### src/rtl/cdc_4_phase_rx_if.sv
// cdc_4_phase_rx_if
//   Bundles the handshake and stream signals of cdc_4_phase_rx.
//   Handshake side : i_req, i_data (from initiator), o_ack, o_busy (to initiator)
//   Stream side    : o_valid, o_data, o_level (to consumer), i_ready (from consumer)
//   modport slave  : the receiver (cdc_4_phase_rx)
//   modport master : the environment (initiator + downstream consumer)
interface cdc_4_phase_rx_if #(
  parameter int G_WIDTH = 4,
  parameter int G_DEPTH = 4
);
  logic                       i_req;
  logic [G_WIDTH-1:0]         i_data;
  logic                       o_ack;
  logic                       o_busy;
  logic                       o_valid;
  logic [G_WIDTH-1:0]         o_data;
  logic                       i_ready;
  logic [$clog2(G_DEPTH):0]   o_level;

  modport slave (
    input  i_req, i_data, i_ready,
    output o_ack, o_busy, o_valid, o_data, o_level
  );

  modport master (
    output i_req, i_data, i_ready,
    input  o_ack, o_busy, o_valid, o_data, o_level
  );
endinterface

### src/rtl/cdc_4_phase_rx.sv
// cdc_4_phase_rx
//   Receiving end of a 4-phase req/ack handshake. The asynchronous request is
//   synchronized through a G_STAGES flop chain; each request rise captures one
//   data word into a show-ahead FIFO which drains through a valid/ready stream.
//   When the FIFO is full the capture stalls with ack held low (back-pressure).
//
//   Ports:
//     i_clk       destination clock, rising edge
//     i_rst       synchronous active-high reset
//     bus         cdc_4_phase_rx_if.slave (i_req, i_data, o_ack, o_busy,
//                 o_valid, o_data, i_ready, o_level)
//     o_stall_cnt 16-bit saturating count of stalled-capture cycles; present
//                 only when CDC_4_PHASE_RX_STALL_CNT_EN is defined
//
//   Parameters: G_STAGES (sync depth, >=2), G_WIDTH (data width),
//               G_DEPTH (FIFO depth, power of 2, >=2)
module cdc_4_phase_rx #(
  parameter int G_STAGES = 2,
  parameter int G_WIDTH  = 4,
  parameter int G_DEPTH  = 4
) (
  input  logic                i_clk,
  input  logic                i_rst,
`ifdef CDC_4_PHASE_RX_STALL_CNT_EN
  output logic [15:0]         o_stall_cnt,
`endif
  cdc_4_phase_rx_if.slave     bus
);

  localparam int AW = $clog2(G_DEPTH);
  localparam int LW = AW + 1;

  typedef enum logic [1:0] {
    ST_IDLE      = 2'b01,
    ST_WAIT_DROP = 2'b10
  } state_t;

  state_t               state;
  state_t               state_nxt;

  logic [G_STAGES-1:0]  req_ff;
  logic                 req_sync;

  logic [G_WIDTH-1:0]   mem [G_DEPTH];
  logic [AW-1:0]        wr_ptr;
  logic [AW-1:0]        rd_ptr;
  logic [LW-1:0]        level;

  logic                 full;
  logic                 empty;
  logic                 push;
  logic                 pop;
  logic                 stall;
  logic                 ack;

  // Request synchronizer: the only logic that samples i_req.
  always_ff @(posedge i_clk) begin
    if (i_rst) begin
      req_ff <= '0;
    end else begin
      req_ff <= {req_ff[G_STAGES-2:0], bus.i_req};
    end
  end

  assign req_sync = req_ff[G_STAGES-1];

  // FSM: state register
  always_ff @(posedge i_clk) begin
    if (i_rst) begin
      state <= ST_IDLE;
    end else begin
      state <= state_nxt;
    end
  end

  // FSM: next state
  always_comb begin
    state_nxt = ST_IDLE;
    case (state)
      ST_IDLE:      state_nxt = push ? ST_WAIT_DROP : ST_IDLE;
      ST_WAIT_DROP: state_nxt = req_sync ? ST_WAIT_DROP : ST_IDLE;
      default:      state_nxt = ST_IDLE;
    endcase
  end

  // FSM: outputs. Full is judged on current occupancy only, so a pop in the
  // same cycle does not let a stalled capture through until the next edge.
  always_comb begin
    ack   = 1'b0;
    push  = 1'b0;
    stall = 1'b0;
    case (state)
      ST_IDLE: begin
        push  = req_sync && !full;
        stall = req_sync && full;
      end
      ST_WAIT_DROP: ack = 1'b1;
      default: ;
    endcase
  end

  // FIFO status
  always_comb begin
    full  = (level == LW'(G_DEPTH));
    empty = (level == '0);
    pop   = !empty && bus.i_ready;
  end

  // Storage is not reset; the head is masked while empty instead.
  always_ff @(posedge i_clk) begin
    if (push) begin
      mem[wr_ptr] <= bus.i_data;
    end
  end

  // Pointers wrap naturally at G_DEPTH; level is an explicit count so a full
  // FIFO is never confused with an empty one.
  always_ff @(posedge i_clk) begin
    if (i_rst) begin
      wr_ptr <= '0;
      rd_ptr <= '0;
      level  <= '0;
    end else begin
      if (push) begin
        wr_ptr <= wr_ptr + AW'(1);
      end
      if (pop) begin
        rd_ptr <= rd_ptr + AW'(1);
      end
      case ({push, pop})
        2'b10:   level <= level + LW'(1);
        2'b01:   level <= level - LW'(1);
        default: level <= level;
      endcase
    end
  end

`ifdef CDC_4_PHASE_RX_STALL_CNT_EN
  always_ff @(posedge i_clk) begin
    if (i_rst) begin
      o_stall_cnt <= '0;
    end else if (stall && (o_stall_cnt != '1)) begin
      o_stall_cnt <= o_stall_cnt + 16'd1;
    end
  end
`else
  logic unused_stall;
  assign unused_stall = stall;
`endif

  // Outputs
  always_comb begin
    bus.o_ack   = ack;
    bus.o_busy  = ack;
    bus.o_valid = !empty;
    bus.o_data  = empty ? '0 : mem[rd_ptr];
    bus.o_level = level;
  end

endmodule

### src/flat_wrapper.sv
// flat-port wrapper written by rule: the top's interface ports become plain ports
module cdc_4_phase_rx_flat 
#(
  parameter int G_STAGES = 2,
  parameter int G_WIDTH  = 4,
  parameter int G_DEPTH  = 4
)
  (i_clk, i_rst, bus_i_req, bus_i_data, bus_i_ready, bus_o_ack, bus_o_busy, bus_o_valid, bus_o_data, bus_o_level);
  cdc_4_phase_rx_if #(.G_WIDTH(G_WIDTH), .G_DEPTH(G_DEPTH)) bus_i ();
  input  logic i_clk;
  input  logic i_rst;
  input wire logic [$bits(bus_i.i_req)-1:0] bus_i_req;
  input wire logic [$bits(bus_i.i_data)-1:0] bus_i_data;
  input wire logic [$bits(bus_i.i_ready)-1:0] bus_i_ready;
  output wire logic [$bits(bus_i.o_ack)-1:0] bus_o_ack;
  output wire logic [$bits(bus_i.o_busy)-1:0] bus_o_busy;
  output wire logic [$bits(bus_i.o_valid)-1:0] bus_o_valid;
  output wire logic [$bits(bus_i.o_data)-1:0] bus_o_data;
  output wire logic [$bits(bus_i.o_level)-1:0] bus_o_level;
  assign bus_i.i_req = bus_i_req;
  assign bus_i.i_data = bus_i_data;
  assign bus_i.i_ready = bus_i_ready;
  assign bus_o_ack = bus_i.o_ack;
  assign bus_o_busy = bus_i.o_busy;
  assign bus_o_valid = bus_i.o_valid;
  assign bus_o_data = bus_i.o_data;
  assign bus_o_level = bus_i.o_level;
  cdc_4_phase_rx #(.G_STAGES(G_STAGES), .G_WIDTH(G_WIDTH), .G_DEPTH(G_DEPTH)) u_core (.i_clk(i_clk), .i_rst(i_rst), .bus(bus_i));
endmodule
### config.mk
export PLATFORM = asap7
export DESIGN_NAME = cdc_4_phase_rx_flat
export DESIGN_NICKNAME = d
export VERILOG_FILES = /design/src/rtl/cdc_4_phase_rx_if.sv /design/src/rtl/cdc_4_phase_rx.sv /design/src/flat_wrapper.sv
export SDC_FILE = /design/constraint.sdc
export NUM_CORES = 1
export LEC_CHECK = 0
export ABC_AREA = 0
export BUFFER_PORTS_ARGS = -buffer_cell BUFx2_ASAP7_75t_R
export CORE_MARGIN = 1.2
export CORE_UTILIZATION = 50
export CORNER = WC
export DETAILED_ROUTE_END_ITERATION = 10
export PLACE_DENSITY_LB_ADDON = 0.1
export SLEW_MARGIN = 10
export SYNTH_ARGS = -nofsm -noshare
export SYNTH_HDL_FRONTEND = slang
export SYNTH_SLANG_ARGS = --single-unit
### constraint.sdc
# times in ps, capacitances in fF
create_clock -name i_clk -period 530 [get_ports i_clk]
set_input_delay 53 -clock i_clk [delete_from_list [all_inputs] [get_ports i_clk]]
set_output_delay 53 -clock i_clk [all_outputs]
set_load 2 [all_outputs]
==> impl_results.md, run 1 <==
* Outcome: complete, no violations
* Root Buffer: BUFx2
* Fin crit share at 85.2%
* Start point of the worst hold path: i_rst
* Seq/Total Area, Yosys at 40.2%
* Hold-critical path depth at 3
* Tmin final at around 450 ps
* Starting DRC count in detailed routing at between 40 and 50
* Cell count after synthesis at 160
* Nets@finish at approximately 180
* Largest net degree at the start of global routing at 19
* Grt total ovfl at 0
* Full die area at 78.9 sq um
* Vias at 1446
* Setup Skew at around 6 ps
* Filler cell count at 231
* Core area at 39.9 sq um
* Synth top area share at 40.2%
* Syn_nets at about 170
* Static Leak at 280 nW
* RePlAce Congestion at 0.488
* Worst path required time at 477 ps
* Die height at just under 9 um
* CTS H-tree depth at 2
* Fraction of layout cells with a size suffix above 1 at between 30% and 40%
* Final Power at about 0.11 mW
* Layout area overhead at 11.1%
* Final WL at 371 um
* Cell Pwr Density at 4690 nW/um^2
* Cell area after synthesis at 21.0 sq um
* Finished Core Util at 58.5%
* R2r worst-path depth at 4
* Vias in the first global route at 1292
* Yosys warns at 1
* CTS tree: built
* Clock Path Buffers at 2
* RSZ-0062 raised after global routing: false
* Reg-to-Reg End: u_core.wr_ptr[1]
* Max Slew Vio Count at 0
* Vias/cell at 6.51
* Cts bufs inserted at 5
* Initial Utilization at 52.7%
* # diodes at 0
* Hold Vio Cnt, Final at 0
* Syn Area/Cell at 0.131 sq um
* Post-synth top area cell: DFFHQNx1
* Hold worst-path end: u_core.req_ff[1]
* DRT Pass-1 Iters at 3
* Clock Latency Late Sink at 72 ps
* # IOs at 18
* Routed length per instance at 1.67 um
* Reg-to-reg slack, setup at 136 ps
* VDD IR-drop max at 1660 uV
* Fmax achieved at 2220 MHz
* Most common cell after layout, fill and taps aside: DFFHQNx1
* Synth cell types at 29
* Synth Register Bits at 29
* DRC viols at 0
* First-pass GRT wire length at 597 um
* Clock Sinks at 29
* Worst Setup End Kind: output port
* Commonest non-fill, non-tap cells in the layout: DFFHQNx1, INVx1, BUFx2
* Critical Path Source Type: register
* Worst-path fanout max at 16
* Die width at 8.88 um
* Setup Total Neg Slack at 0 ps
* # setup viols final at 0
* MaxCap Viol Count at 0
* Worst hold path type: input port to register
* Slew at the pin closest to its max-slew limit at 194 ps
* Worst Path Class, Setup: register to output port
* Clock-pin transition on the worst setup and hold timing paths at 38 ps
* Worst r2r src: u_core.bus.o_level[0]
* GRT Total Usage at 6.06%
* Worst Path Arrival at 398 ps
* Slew margin rel. at about two fifths
* Dpl hpwl at 280 um
* Site Rows at 23
* Number of I/O port buffers at 17
* Synth area leaders: DFFHQNx1, OA21x2, INVx1, OA211x2, OR5x1
* Post-DRT Antenna Nets at 0
routing by layer:
layer,vias to the layer above,routed length (um),track usage (%)
M1,598,-,-
M2,762,150,13.8
M3,70,175,11.1
M4,16,35,2.84
M5,0,9,1.92
M6,0,0,0
M7,-,0,0
critical path, cell delays in order, from the launching register on:
cell and delay, ps:
DFFHQNx1 163, NAND2x1 29, OA211x2 62, OA21x2 38
BUFx2 33
synth_stat cells:
cell type  count
NOR2x1         2
OR3x1          3
BUFx6f         3
OR4x2          1
INVx1         28
OR4x1          1
BUFx2          8
AO221x1        1
OAI21x1        1
AND2x2         4
NAND3x2        1
AO21x1         6
OR5x2          4
DFFHQNx1      29
AOI21x1        3
INVx2          1
OA31x2         1
AO211x2        1
NOR3x1         2
AND2x4         1
AOI211x1       2
OR5x1          8
OA21x2        19
OA211x2        9
NAND2x1        8
AND5x1         5
XNOR2x2        1
AND3x1         4
AND4x1         3
cells by family (layout without fill, tap and decap cells):
group	count (synthesis)	in the layout	synth area share [%]
simple gates	47	47	24.6
compound gates	43	43	23.5
flops	29	29	40.2
buf+inv	40	56	11.0
xor+xnor	1	1	0.763
stage by stage:
stage	hold WS (ps)	area, sq um	setup WS, ps	cells
finish	28.6	23.3	78.6	222
global route	22.2	23.3	55.9	222
CTS	3.07	23.2	75.5	220
detailed placement	73.3	22.6	137	213
global placement	72.3	22.6	147	213
floorplan	45.8	21.0	170	160
final cells by class:
cell class | count | area, sq um | area share [%]
tap | 46 | 1.34 | 5.75
timing repair buffer | 20 | 1.46 | 6.25
sequential | 29 | 8.46 | 36.2
inverter | 29 | 1.28 | 5.50
clock buffer | 7 | 0.554 | 2.37
multi-input combinational | 91 | 10.2 | 43.9
flip-flops by register name (all words and copies together), names as in the netlist, named ones only:
name and count:
u_core.mem 16, u_core.bus.o_level 3, u_core.rd_ptr 2, u_core.req_ff 2
u_core.state 2, u_core.wr_ptr 2
where the power goes:
part	switching (mW)	internal [mW]	leakage (nW)	total, mW
Clock	0.0158	0.0116	7.54	0.0274
Sequential	0.00390	0.0591	79.0	0.0630
Combinational	0.00828	0.0106	194	0.0191
Total	0.0280	0.0812	280	0.109
worst max-delay path by stage:
stage	depth (start not counted)	from	endpoint	slack [ps]
2_1_floorplan	4	u_core.bus.o_level[1]	u_core.wr_ptr[1]	170
3_3_place_gp	4	u_core.bus.o_level[0]	u_core.wr_ptr[1]	147
3_5_place_dp	4	u_core.bus.o_level[0]	u_core.mem[1][1]	137
4_1_cts	4	register	bus_o_data[2]	76
5_1_grt	4	register	bus_o_data[2]	56
6_report	4	register	bus_o_data[2]	79
timing repair:
item                                   in CTS  in global routing
hold buffers                                0                  2
endpoints found under the hold margin       0                  2
gates resized for setup                     0                  0
setup buffers                               0                  0
No activity file was read; power rests on OpenSTA's default activity.
==> run 2, diff against run 1 <==
--- a/config.mk
+++ b/config.mk
@@ -8,4 +8,5 @@
 export ABC_AREA = 0
 export BUFFER_PORTS_ARGS = -buffer_cell BUFx2_ASAP7_75t_R
+export CAP_MARGIN = 20
 export CORE_MARGIN = 1.2
 export CORE_UTILIZATION = 50
==> constraint.sdc (replaced) <==
# times in ps, capacitances in fF
create_clock -name i_clk -period 530 [get_ports i_clk]
set_input_delay 0 -clock i_clk [delete_from_list [all_inputs] [get_ports i_clk]]
set_output_delay 0 -clock i_clk [all_outputs]
set_load 2 [all_outputs]
==> impl_results.md, run 2 (same netlist as run 1, synthesis figures left out) <==
* Number of I/O port buffers at 17
* Tmin final at between 400 and 500 ps
* # diodes at 0
* Nets@finish at a little under 200
* Fraction of layout cells with a size suffix above 1 at 43.3%
* First-pass GRT wire length at 621 um
* Root Buffer: BUFx2
* Reg-to-reg slack, setup at approximately 130 ps
* Worst path required time at 530 ps
* DRT Pass-1 Iters at 2
* Full die area at ~79 sq um
* Worst Path Class, Setup: register to output port
* Post-Place Cells at 213
* Static Leak at 293 nW
* CTS tree: built
* CTS H-tree depth at 2
* Largest net degree at the start of global routing at 19
* Cts bufs inserted at 5
* Site Rows at 23
* Fmax achieved at 2490 MHz
* # setup viols final at 0
* Die width at 8.88 um
* Core area at ~40 sq um
* Commonest non-fill, non-tap cells in the layout: BUFx2, DFFHQNx1, INVx1
* Clock Path Buffers at 2
* Post-CTS Setup Inserts at 0
* Post-DRT Antenna Nets at 0
* Routed length per instance at 1.63 um
* Clock-pin transition on the worst setup and hold timing paths at 41 ps
* Initial Utilization at 52.7%
* WL M2 at roughly 160 um
* Post_cts resized at 0
* RSZ-0062 raised after global routing: false
* Cell Pwr Density at roughly 4600 nW/um^2
* Layout Cells excl Fill at 233
* Setup Total Neg Slack at 0 ps
* Max Slew Vio Count at 0
* Grt total ovfl at 0
* DRC viols at 0
* Setup Skew at just under 6 ps
* Most flop-heavy register: u_core.mem
* Starting DRC count in detailed routing at 50
* Wire length on M3 at roughly 180 um
* Max FFs per register at 16
* Worst Path Arrival at 401 ps
* Slew margin rel. at 39.4%
* Worst-path fanout max at 16
* Final Power at 0.111 mW
* RePlAce Congestion at between 0.4 and 0.5
* Die height at ~8.9 um
* Worst hold path type: input port to register
* Most common cell after layout, fill and taps aside: BUFx2
* Clock Latency Late Sink at 72 ps
* Outcome: complete, no violations
* Slew at the pin closest to its max-slew limit at 194 ps
* Filler cell count at 230
* MaxCap Viol Count at 0
* Vias in the first global route at between 1000 and 1500
* Hold WS at 6.95 ps
* Hold Vio Cnt, Final at 0
* Worst Setup End Kind: output port
* Dpl hpwl at 280 um
* Critical Path Source Type: register
* Final WL at 379 um
* Vias at 1512
* Fin crit share at 75.7%
* GRT Total Usage at 6.25%
* VDD IR-drop max at about 1700 uV
* Clock Sinks at 29
* Vias/cell at 6.49
* # IOs at 18
* Detail Route M4 WL at between 30 and 40 um
* Layout area overhead at 14.9%
[run 2: cell count changes in the layout (fill, tap and decap cells not counted), sizes merged]
cell	previous run	this run
BUF	27	38
[run 2: power by group]
group,internal (mW),switching [mW]
Sequential,0.0590,0.00389
Clock,0.0116,0.0159
Combinational,0.0114,0.00859
[run 2: cell type report]
class | instances | area, sq um | area share [%]
Tap cell | 46 | 1.34 | 5.56
Inverter | 29 | 1.28 | 5.31
Timing Repair Buffer | 31 | 2.26 | 9.36
Sequential cell | 29 | 8.46 | 35.0
Clock buffer | 7 | 0.554 | 2.29
Multi-Input combinational cell | 91 | 10.2 | 42.5
[run 2: path summary, 6_finish.rpt]
| check | from | to | cells past startpoint |
|---|---|---|---|
| setup / recovery | register | bus_o_data[2] | 4 |
| hold / removal | bus_i_ready | u_core.bus.o_level[2] | 4 |
| setup reg to reg | u_core.bus.o_level[0] | u_core.mem[1][1] | 4 |
| hold reg to reg | u_core.req_ff[0] | u_core.req_ff[1] | 2 |
[run 2: timing repair]
item                                   CTS  global route
setup endpoints to repair                0             0
endpoints found under the hold margin   11             1
hold buffers                            12             1
[run 2: through the flow]
stage	utilization [%]	worst slack [ps]	cell area, sq um
3_3_place_gp	56.7	147	22.6
6_report	60.5	129	24.1
3_5_place_dp	56.7	137	22.6
2_1_floorplan	-	170	21.0
4_1_cts	60.3	129	24.1
5_1_grt	60.5	108	24.1
[run 2: layer usage]
layer	global-route usage [%]	share of wire, %
M2	14.2	42
M3	11.8	47
M4	2.52	9.0
M5	1.92	1.8
M6	0	0
M7	0	0
[run 2: critical path, cell delays in order (launching register included)]
cell and delay [ps]:
DFFHQNx1 164, NAND2x1 31, OA211x2 63, OA21x2 38
BUFx2 33
==> run 3, diff against run 2 <==
ABC_AREA = 1   (was 0)
clock period = 380 ps   (was 530 ps; I/O delays follow)
==> impl_results.md, run 3 <==
* Outcome: complete, no violations
* Critical Path Source Type: register
* Worst Path Class, Setup: register to register
* Static Leak at 317 nW
* Clock Latency Late Sink at around 70 ps
* Nets@finish at 211
* Max Slew Vio Count at 0
* Switch Pwr at 0.0507 mW
* Core area at approximately 40 sq um
* Synth area leaders: DFFHQNx1, OAI21x1, AO21x1, NAND2x1, AOI21x1
* Post-DRT Antenna Nets at 0
* Cell count after synthesis at 161
* DRC viols at 0
* Routed length per instance at 1.41 um
* Filler cell count at 238
* Slew margin rel. at between 60% and 70%
* VDD IR-drop max at 2270 uV
* Tmin final at 357 ps
* Top-count cell post-synth: DFFHQNx1
* Slew at the pin closest to its max-slew limit at around 110 ps
* Largest net degree at the start of global routing at 9
* MaxCap Viol Count at 0
* Worst Path Arrival at 407 ps
* Clock Sinks at 29
* Fmax achieved at ~2800 MHz
* Final Power at ~0.17 mW
* Hold Vio Cnt, Final at 0
* Yosys warns at 1
* # IOs at 18
* Root Buffer: BUFx2
* Sw Share at 29.6%
* Layout area overhead at 21.5%
* Clock-pin transition on the worst setup and hold timing paths at a little under 40 ps
* Vias/cell at between 5 and 6
* Cts bufs inserted at 5
* P_int at between 0.1 and 0.15 mW
* Most common cell after layout, fill and taps aside: BUFx2
* Starting DRC count in detailed routing at 11
* Post-Place Cells at between 200 and 250
* Vias at 1374
* CP peak stage delay at 103 ps
* Async set-reset flop share out of synthesis at 0%
* Final WL at approximately 350 um
* Most flop-heavy register: u_core.mem
* Cell area after synthesis at ~21 sq um
* Initial Utilization at a little over half
* Site Rows at 23
* Grt total ovfl at 0
* Clk network pwr share at 22.7%
* Number of I/O port buffers at 17
* Die height at 8.91 um
* Hold WS at roughly 6.3 ps
* Cell Pwr Density at 6650 nW/um^2
* Synth Register Bits at 29
* RSZ-0062 raised after global routing: false
* # diodes at 0
* Worst path required time at between 400 and 500 ps
* Syn_nets at 169
* CTS tree: built
* Worst Setup End Kind: register
* Worst-path fanout max at 8
* Worst path cell trace: BUFx6f > NAND3x2 > AND2x4 > NAND2x2 > NOR2x2 > NAND2x1 > OAI21x1
* Layout Cells excl Fill at 250
* GRT Total Usage at 6.21%
* First-pass GRT wire length at 622 um
* Max FFs per register at 16
* Vias in the first global route at 1484
* Commonest non-fill, non-tap cells in the layout: BUFx2, DFFHQNx1, OAI21x1
* Top post-synthesis cells by count: DFFHQNx1, OAI21x1, INVx1
* Fin crit share at 93.8%
* Top_reg_cell synth: DFFHQNx1
* RePlAce Congestion at 0.497
* Setup Total Neg Slack at 0 ps
* Post-synth top area cell: DFFHQNx1
* Syn Area/Cell at about 0.13 sq um
* Fraction of layout cells with a size suffix above 1 at 32.4%
* Setup Skew at 5.47 ps
* Worst hold path type: input port to register
* Worst path slowest cell: DFFHQNx1
* Full die area at between 70 and 80 sq um
* Dpl hpwl at 284 um
* Clock Path Buffers at 2
* # setup viols final at 0
* Seq/Total Area, Yosys at 39.9%
* Share of power burned in registers at 53.1%
* CTS H-tree depth at 2
* Synth top area share at 39.9%
* Synth cell types at 24
* Die width at 8.91 um
* DRT Pass-1 Iters at 2
* Logic pwr share at roughly a quarter
run 3: cell families after synthesis:
| group | synth area share (%) |
|---|---|
| AOI/OAI and AO/OA | 27.9 |
| xor gates and xnor gates | 1.51 |
| buffers and inverters | 7.08 |
| DFF | 39.9 |
| and+or+nand+nor | 23.6 |
run 3: cell type report:
type / instances / area [sq um] / area share [%]
timing repair buffer: 38 / 2.84 / 11.0
inverter: 26 / 1.28 / 4.98
tap: 46 / 1.34 / 5.21
multi-input combinational: 103 / 11.2 / 43.7
sequential: 29 / 8.46 / 32.8
clock buffer: 8 / 0.583 / 2.27
run 3: repair_timing:
action / in CTS / in global routing
endpoints found under the hold margin: 26 / 0
resized for setup: 0 / 0
setup buffers: 0 / 2
endpoints found under the setup margin: 0 / 4
hold buffers: 14 / 0
run 3: power by group through the flow:
stage | clock (mW) | sequential [mW] | combinational [mW]
final | 0.0389 | 0.0908 | 0.0414
after global routing | 0.0416 | 0.0915 | 0.0441
after global placement | 0 | 0.0939 | 0.0381
after CTS | 0.0396 | 0.0910 | 0.0407
after detailed placement | 0 | 0.0940 | 0.0388
after floorplan | 0 | 0.0934 | 0.0303
run 3: metrics by stage:
stage               area (sq um)  util, %  setup WS (ps)
floorplan                   21.2        -           23.4
CTS                         25.5     64.0           12.6
detailed placement          23.9     60.0           23.0
finish                      25.7     64.5           23.4
global placement            23.9     60.0           32.3
global route                25.7     64.5           3.97
run 3: metal layers:
| metal | vias up | GRT usage [%] | wire length (um) |
|---|---|---|---|
| M4 | 14 | 2.61 | 18 |
| M5 | 0 | 2.12 | 11 |
| M6 | 0 | 0 | 0 |
| M2 | 728 | 10.9 | 125 |
| M1 | 604 | - | - |
| M3 | 28 | 14.3 | 196 |
| M7 | - | 0 | 0 |
run 3: path summary, 6_finish.rpt:
kind / end / cells after the start / slack, ps / start
min: u_core.req_ff[0] / 4 / 6 / bus_i_req
min reg2reg: u_core.req_ff[1] / 1 / 73 / u_core.req_ff[0]
max reg2reg: u_core.mem[1][1] / 7 / 23 / u_core.bus.o_level[1]
max: u_core.mem[1][1] / 7 / 23 / u_core.bus.o_level[1]
run 3: critical path: cells and delay by family, from the launching register on:
family,cells,cell delay (ps)
DFF,1,103
buffers and inverters,1,40
and+or+nand+nor,5,174
AOI/OAI and AO/OA,1,15
